`src/rtl/alu_seq.sv`:
```
// -----------------------------------------------------------------------------
// alu_seq : sequential ALU with a valid/ready handshake on both sides.
//
// One operation is in flight at a time. Logic, arithmetic, compare, shift and
// no-op codes finish in one cycle. When ALU_SEQ_MUL_EN is defined, code 1010
// is an unsigned shift-add multiply that takes W cycles in BUSY. Without that
// macro the multiplier and BUSY state are absent and 1010 behaves as a no-op.
//
// Configuration macro: ALU_SEQ_MUL_EN (undefined by default)
//
// Ports
//   clk        rising-edge clock
//   rst_n      asynchronous active-low reset
//   in_valid   A/B/ALUctr are valid this cycle
//   in_ready   block is idle and will accept an operation
//   A, B       W-bit two's complement operands
//   ALUctr     4-bit operation select
//   out_valid  ALUout and flags are valid
//   out_ready  consumer takes the result on this edge
//   ALUout     registered result
//   less, of, zf, cf  registered flags
// -----------------------------------------------------------------------------
module alu_seq #(
  parameter int W = 8
) (
  input  logic         clk,
  input  logic         rst_n,
  input  logic         in_valid,
  output logic         in_ready,
  input  logic [W-1:0] A,
  input  logic [W-1:0] B,
  input  logic [3:0]   ALUctr,
  output logic         out_valid,
  input  logic         out_ready,
  output logic [W-1:0] ALUout,
  output logic         less,
  output logic         of,
  output logic         zf,
  output logic         cf
);

  localparam int SW = (W > 1) ? $clog2(W) : 1;

`ifdef ALU_SEQ_MUL_EN
  typedef enum logic [1:0] {IDLE = 2'd0, BUSY = 2'd1, DONE = 2'd2} state_t;
`else
  typedef enum logic [1:0] {IDLE = 2'd0, DONE = 2'd2} state_t;
`endif

  state_t r_state;
  state_t w_state_next;

  logic w_accept;

  // ---------------------------------------------------------------------------
  // Single-cycle datapath, evaluated straight from the input operands so the
  // result can be registered on the accept edge itself.
  // ---------------------------------------------------------------------------
  logic          w_sub;
  logic [W-1:0]  w_bx;
  logic [W:0]    w_sum;
  logic          w_add_of;
  logic [SW-1:0] w_shamt;
  logic [W:0]    w_shl;
  logic signed [W:0] w_sra;
  logic [W-1:0]  w_res;
  logic          w_less;
  logic          w_of;
  logic          w_zf;
  logic          w_cf;

  always_comb begin
    w_sub    = (ALUctr == 4'b0001) || (ALUctr == 4'b0110) || (ALUctr == 4'b0111);
    w_bx     = B ^ {W{w_sub}};
    w_sum    = {1'b0, A} + {1'b0, w_bx} + {{W{1'b0}}, w_sub};
    // Overflow when both addends share a sign that the sum does not.
    w_add_of = (A[W-1] == w_bx[W-1]) && (w_sum[W-1] != A[W-1]);
    w_shamt  = B[SW-1:0];
    // The extra bit on each shift catches the last bit shifted out.
    w_shl    = {1'b0, A} << w_shamt;
    w_sra    = $signed({A, 1'b0}) >>> w_shamt;

    w_res  = '0;
    w_less = 1'b0;
    w_of   = 1'b0;
    w_zf   = 1'b0;
    w_cf   = 1'b0;

    case (ALUctr)
      4'b0000, 4'b0001: begin
        w_res = w_sum[W-1:0];
        w_cf  = w_sum[W];
        w_of  = w_add_of;
        w_zf  = (w_sum[W-1:0] == '0);
      end
      4'b0010: begin
        w_res = ~A;
        w_zf  = (~A == '0);
      end
      4'b0011: begin
        w_res = A & B;
        w_zf  = ((A & B) == '0);
      end
      4'b0100: begin
        w_res = A | B;
        w_zf  = ((A | B) == '0);
      end
      4'b0101: begin
        w_res = A ^ B;
        w_zf  = ((A ^ B) == '0);
      end
      4'b0110: begin
        // Flags describe the internal difference, result is the signed compare.
        w_cf   = w_sum[W];
        w_of   = w_add_of;
        w_zf   = (w_sum[W-1:0] == '0);
        w_less = w_sum[W-1] ^ w_add_of;
        w_res  = {{(W-1){1'b0}}, w_sum[W-1] ^ w_add_of};
      end
      4'b0111: begin
        w_cf  = w_sum[W];
        w_of  = w_add_of;
        w_zf  = (w_sum[W-1:0] == '0);
        w_res = {{(W-1){1'b0}}, (w_sum[W-1:0] == '0)};
      end
      4'b1000: begin
        w_res = w_shl[W-1:0];
        w_cf  = w_shl[W];
        w_zf  = (w_shl[W-1:0] == '0);
      end
      4'b1001: begin
        w_res = w_sra[W:1];
        w_cf  = (w_shamt == '0) ? 1'b0 : w_sra[0];
        w_zf  = (w_sra[W:1] == '0);
      end
      default: begin
        // Unused codes (and MUL, which is handled by the iterative path) leave
        // everything at zero.
        w_res = '0;
      end
    endcase
  end

`ifdef ALU_SEQ_MUL_EN
  // ---------------------------------------------------------------------------
  // Iterative unsigned multiplier: one partial product per BUSY cycle.
  // ---------------------------------------------------------------------------
  logic            w_is_mul;
  logic            w_mul_last;
  logic [2*W-1:0]  w_acc_next;
  logic [2*W-1:0]  r_mc;
  logic [W-1:0]    r_mp;
  logic [2*W-1:0]  r_acc;
  logic [SW-1:0]   r_cnt;

  assign w_is_mul   = (ALUctr == 4'b1010);
  assign w_mul_last = (r_state == BUSY) && (r_cnt == SW'(W - 1));
  assign w_acc_next = r_acc + (r_mp[0] ? r_mc : '0);
`endif

  assign w_accept  = in_valid && (r_state == IDLE);
  assign in_ready  = (r_state == IDLE);
  assign out_valid = (r_state == DONE);

  // ---------------------------------------------------------------------------
  // FSM
  // ---------------------------------------------------------------------------
  always_ff @(posedge clk or negedge rst_n) begin
    if (!rst_n) begin
      r_state <= IDLE;
    end else begin
      r_state <= w_state_next;
    end
  end

  always_comb begin
    w_state_next = r_state;
    case (r_state)
      IDLE: begin
        if (in_valid) begin
`ifdef ALU_SEQ_MUL_EN
          w_state_next = w_is_mul ? BUSY : DONE;
`else
          w_state_next = DONE;
`endif
        end
      end
`ifdef ALU_SEQ_MUL_EN
      BUSY: begin
        if (w_mul_last) begin
          w_state_next = DONE;
        end
      end
`endif
      DONE: begin
        // Returning to IDLE first means no accept can share the handshake edge.
        if (out_ready) begin
          w_state_next = IDLE;
        end
      end
      default: begin
        w_state_next = IDLE;
      end
    endcase
  end

  // ---------------------------------------------------------------------------
  // Result and flag registers (held in DONE until the handshake)
  // ---------------------------------------------------------------------------
  always_ff @(posedge clk or negedge rst_n) begin
    if (!rst_n) begin
      ALUout <= '0;
      less   <= 1'b0;
      of     <= 1'b0;
      zf     <= 1'b0;
      cf     <= 1'b0;
`ifdef ALU_SEQ_MUL_EN
      r_mc   <= '0;
      r_mp   <= '0;
      r_acc  <= '0;
      r_cnt  <= '0;
`endif
    end else begin
`ifdef ALU_SEQ_MUL_EN
      if (w_accept && w_is_mul) begin
        r_mc  <= {{W{1'b0}}, A};
        r_mp  <= B;
        r_acc <= '0;
        r_cnt <= '0;
      end else if (w_accept) begin
        ALUout <= w_res;
        less   <= w_less;
        of     <= w_of;
        zf     <= w_zf;
        cf     <= w_cf;
      end else if (r_state == BUSY) begin
        r_acc <= w_acc_next;
        r_mc  <= r_mc << 1;
        r_mp  <= r_mp >> 1;
        r_cnt <= r_cnt + 1'b1;
        if (w_mul_last) begin
          ALUout <= w_acc_next[W-1:0];
          cf     <= |w_acc_next[2*W-1:W];
          zf     <= (w_acc_next[W-1:0] == '0);
          of     <= 1'b0;
          less   <= 1'b0;
        end
      end
`else
      if (w_accept) begin
        ALUout <= w_res;
        less   <= w_less;
        of     <= w_of;
        zf     <= w_zf;
        cf     <= w_cf;
      end
`endif
    end
  end

endmodule

```
`config.mk`:
```
export PLATFORM = asap7
export DESIGN_NAME = alu_seq
export DESIGN_NICKNAME = d
export VERILOG_FILES = /design/src/rtl/alu_seq.sv
export SDC_FILE = /design/constraint.sdc
export NUM_CORES = 1
export LEC_CHECK = 0
export ABC_AREA = 1
export ABC_CLOCK_PERIOD_IN_PS = 260
export BUFFER_PORTS_ARGS = -buffer_cell BUFx4_ASAP7_75t_R
export CAP_MARGIN = 20
export CORE_ASPECT_RATIO = 1.75
export CORE_MARGIN = 2
export CORE_UTILIZATION = 30
export CORNER = BC
export CTS_BUF_LIST = BUFx8_ASAP7_75t_R
export DETAILED_ROUTE_END_ITERATION = 10
export PLACE_DENSITY = 0.6
export SKIP_CTS_REPAIR_TIMING = 1
export SYNTH_ARGS = -nofsm -noshare
export SYNTH_HDL_FRONTEND = slang
export SYNTH_SLANG_ARGS = --single-unit
```
`constraint.sdc`:
```
# times in ps, capacitances in fF
create_clock -name clk -period 260 [get_ports clk]
set_input_delay 52 -clock clk [delete_from_list [all_inputs] [get_ports clk]]
set_output_delay 52 -clock clk [all_outputs]
set_load 2 [all_outputs]
```
==> run summary <==
result of the run: finished clean
Die Wd: 12.8 um
sequential group share of total power: 0.189
maximum count of clock buffers along a single path: 2
count of maximum capacitance violations: 0
P_int: 313 uW
maximum VDD drop: 3.65 mV
Most used DFF post-synth: DFFASRHQNx1_ASAP7_75t_R
routed length per instance: 1.88 um
crit path DAT: 278 ps
sequential-to-total area share from yosys stat: 0.122
netlist area before placement: 40.3 um^2
cell count after synthesis: 387
power dissipated by switching net loads: 213 uW
filler instances: 732
shortest period the worst path allows: 251 ps
actual slew at the worst max-slew pin: 49.4 ps
mean number of vias per cell: 5.90
depth of the CTS H-tree: 1
cell type contributing the most total cell area after synthesis: DFFASRHQNx1_ASAP7_75t_R
dpl hpwl: 1020 um
TritonCTS clock tree: done
WP data required: 287 ps
top cells by count, synth: INVx1_ASAP7_75t_R (59), NAND2x1_ASAP7_75t_R (37), NOR2x1_ASAP7_75t_R (37), AO21x1_ASAP7_75t_R (36), AND2x2_ASAP7_75t_R (32)
# nets final: 507
total clock buffers created by CTS: 3
fraction of final layout cells with drive strength greater than 1: 0.397
WL M4: 57 um
most used standard cell by instance count after synthesis: INVx1_ASAP7_75t_R
Synth cell types: 41
PD cells: 9940 nW/um^2
I/O Pins: 38
Inst Count DP: 583
leakage power: 33.2 nW
leading post-synthesis cells by cell area: DFFASRHQNx1_ASAP7_75t_R (12%), NAND2x1_ASAP7_75t_R (8.0%), NOR2x1_ASAP7_75t_R (8.0%), AO21x1_ASAP7_75t_R (7.8%), OAI21x1_ASAP7_75t_R (7.2%)
PortBufs: 37
total iterations of the first detailed-routing run: 4
worst relative slew slack: 0.846
final count of negative-setup-slack endpoints: 0
clock network fraction of design power: 0.151
Overflow after GRT: 0
area share of the largest cell type after synthesis: 0.122
placement row count: 56
number of warnings reported in the yosys synthesis log: 1
violation count after the first detailed-routing iteration: 30
average footprint of a synthesized cell: 0.104 um^2
summed negative setup slack over all endpoints: 0 ps
Starting Density: 0.307
endpoint type of the worst setup path: flop
number of nets with antenna violations after routing: 0
top layer used by detailed routing: M5
flop and latch count out of synthesis: 13
slowest cell on the critical path: XOR2x2_ASAP7_75t_R
final hold viol count: 0
global-route wire length before repair: 1750 um
layout-stage area growth over the synthesis result: 31.2%
M2 layer wirelength in the final routing: 331 um
unrepaired setup endpoints after global routing: false
largest net degree at the start of global routing: 19
remaining routing DRC violations: 0
number of global-route vias before repair: 3506
wire length on M3: 698 um
startpoint kind of the worst setup timing path: input pin
max-slew violation count: 0
share of synthesized flip-flops with an asynchronous set or reset: 1.00
maximum fanout along the worst path: 5
final cycle utilization of the critical path: 0.964
switching fraction of total power: 0.405
Max Clock Freq: 3990 MHz
CTS clk-pin slew, worst paths: 9 ps
Finished Layout Cells: 593
height of the die: 19.3 um
crit-path cells: BUFx4f, NOR2x2, INVx2, NOR2x2, OAI21x1, NAND2x1, FAx1, NOR3x1, OAI21x1, XOR2x2, NOR2x1, NAND2x1, NOR2x1, NAND3x1, AOI21x1
min-delay worst type: in2async
delay contributed by the slowest stage of the critical path: 30 ps
clk root buf: BUFx8_ASAP7_75t_R
clock tree sinks: 13
all-layer global routing usage: 0.0549
source-to-sink clock delay at the later pin of the worst-skew pair: 33 ps
routed wire length: 1120 um
floorplan core area: 131 um^2
maximum clock skew at final layout: 1.19 ps
antenna cell count: 0
share of power burned in combinational logic: 0.659
final core occ: 0.402
total vias in the final route: 3498
category of the most critical setup path: in2reg
final weighted congestion in routability-driven placement: 0.591
area of the die: 247 um^2
cell families after synthesis:
kind of cell	count (synthesis)	synth area share
adder cells (fa/ha/maj)	2	0.00832
other	1	0.00108
AO/OA/AOI/OAI	113	0.311
buffers and inverters	83	0.108
flip-flops	13	0.122
AND/OR/NAND/NOR	163	0.400
XOR/XNOR	12	0.0492
sequential cells by signal, indices dropped and copies added (netlist names):
name / cells
r_state: 1
cf: 1
ALUout: 8
zf: 1
of: 1
less: 1
critical path, delay by kind of cell:
kind | cells | cell delay (ps)
adder cells (fa/ha/maj) | 1 | 26
buffers and inverters | 2 | 24
AO/OA/AOI/OAI | 3 | 39
AND/OR/NAND/NOR | 8 | 105
XOR/XNOR | 1 | 30
layout make-up:
cell class	count	area, um^2	area share
Timing Repair Buffer	98	9.40	0.178
Tie cell	13	0.569	0.0108
Inverter	63	2.93	0.0554
Tap cell	112	3.27	0.0618
Sequential cell	13	4.93	0.0932
Multi-Input combinational cell	290	31.2	0.590
Clock buffer	3	0.525	0.00993
Clock inverter	1	0.0437	0.000827
per-layer routing:
metal,GRT usage,up-vias
M4,0.0106,31
M6,0,0
M3,0.148,132
M7,0,-
M5,0.0106,0
M2,0.0889,1885
M1,-,1450
worst paths after layout:
path                                        start                      to  slack (ps)  cells past startpoint
setup reg to reg           r_state[1]$_DFFE_PN0P_   ALUout[2]$_DFFE_PN0P_          71                      6
hold reg to reg             ALUout[4]$_DFFE_PN0P_   ALUout[4]$_DFFE_PN0P_          39                      1
max in group asynchronous                   rst_n   ALUout[0]$_DFFE_PN0P_         228                      1
min in group clk                        out_ready  r_state[1]$_DFFE_PN0P_          29                      2
setup / recovery                        ALUctr[3]   ALUout[0]$_DFFE_PN0P_           9                     15
hold / removal                              rst_n          of$_DFFE_PN0P_          20                      1
cells in the final DEF (no fill, tap or decap), drive strengths merged:
cell / count
AOI211: 2
AOI22: 7
BUF: 101
TIEHI: 13
AOI221: 1
OA22: 3
NOR3: 2
OA21: 12
INV: 64
XOR2: 10
OAI22: 1
NOR2: 41
OAI21: 25
AOI21: 15
AO22: 1
AND5: 4
NAND3: 9
NAND2: 41
MAJ: 1
AO32: 2
DFFASRHQN: 13
AND4: 3
OA211: 7
XNOR2: 2
AND3: 14
OR2: 8
FA: 1
AO21: 36
OR4: 4
AO221: 1
OR5: 5
AND2: 32
stage by stage:
step / power (mW) / area, um^2 / setup WS [ps] / hold WS (ps)
floorplan: 0.336 / 41.1 / -14.0 / 35.1
global placement: 0.440 / 51.3 / -28.6 / 38.1
detailed placement: 0.443 / 51.3 / -33.6 / 38.8
CTS: 0.522 / 51.9 / 0.227 / 20.6
global route: 0.545 / 52.9 / 1.13 / 20.3
finish: 0.526 / 52.9 / 9.29 / 20.3
power by group through the flow:
| stage | clock (mW) | combinational, mW | sequential [mW] |
|---|---|---|---|
| floorplan | 0 | 0.237 | 0.0997 |
| global placement | 0 | 0.340 | 0.101 |
| detailed placement | 0 | 0.342 | 0.101 |
| CTS | 0.0796 | 0.342 | 0.0999 |
| global route | 0.0816 | 0.362 | 0.101 |
| finish | 0.0795 | 0.347 | 0.0996 |
(Power assumes the default switching activity.)
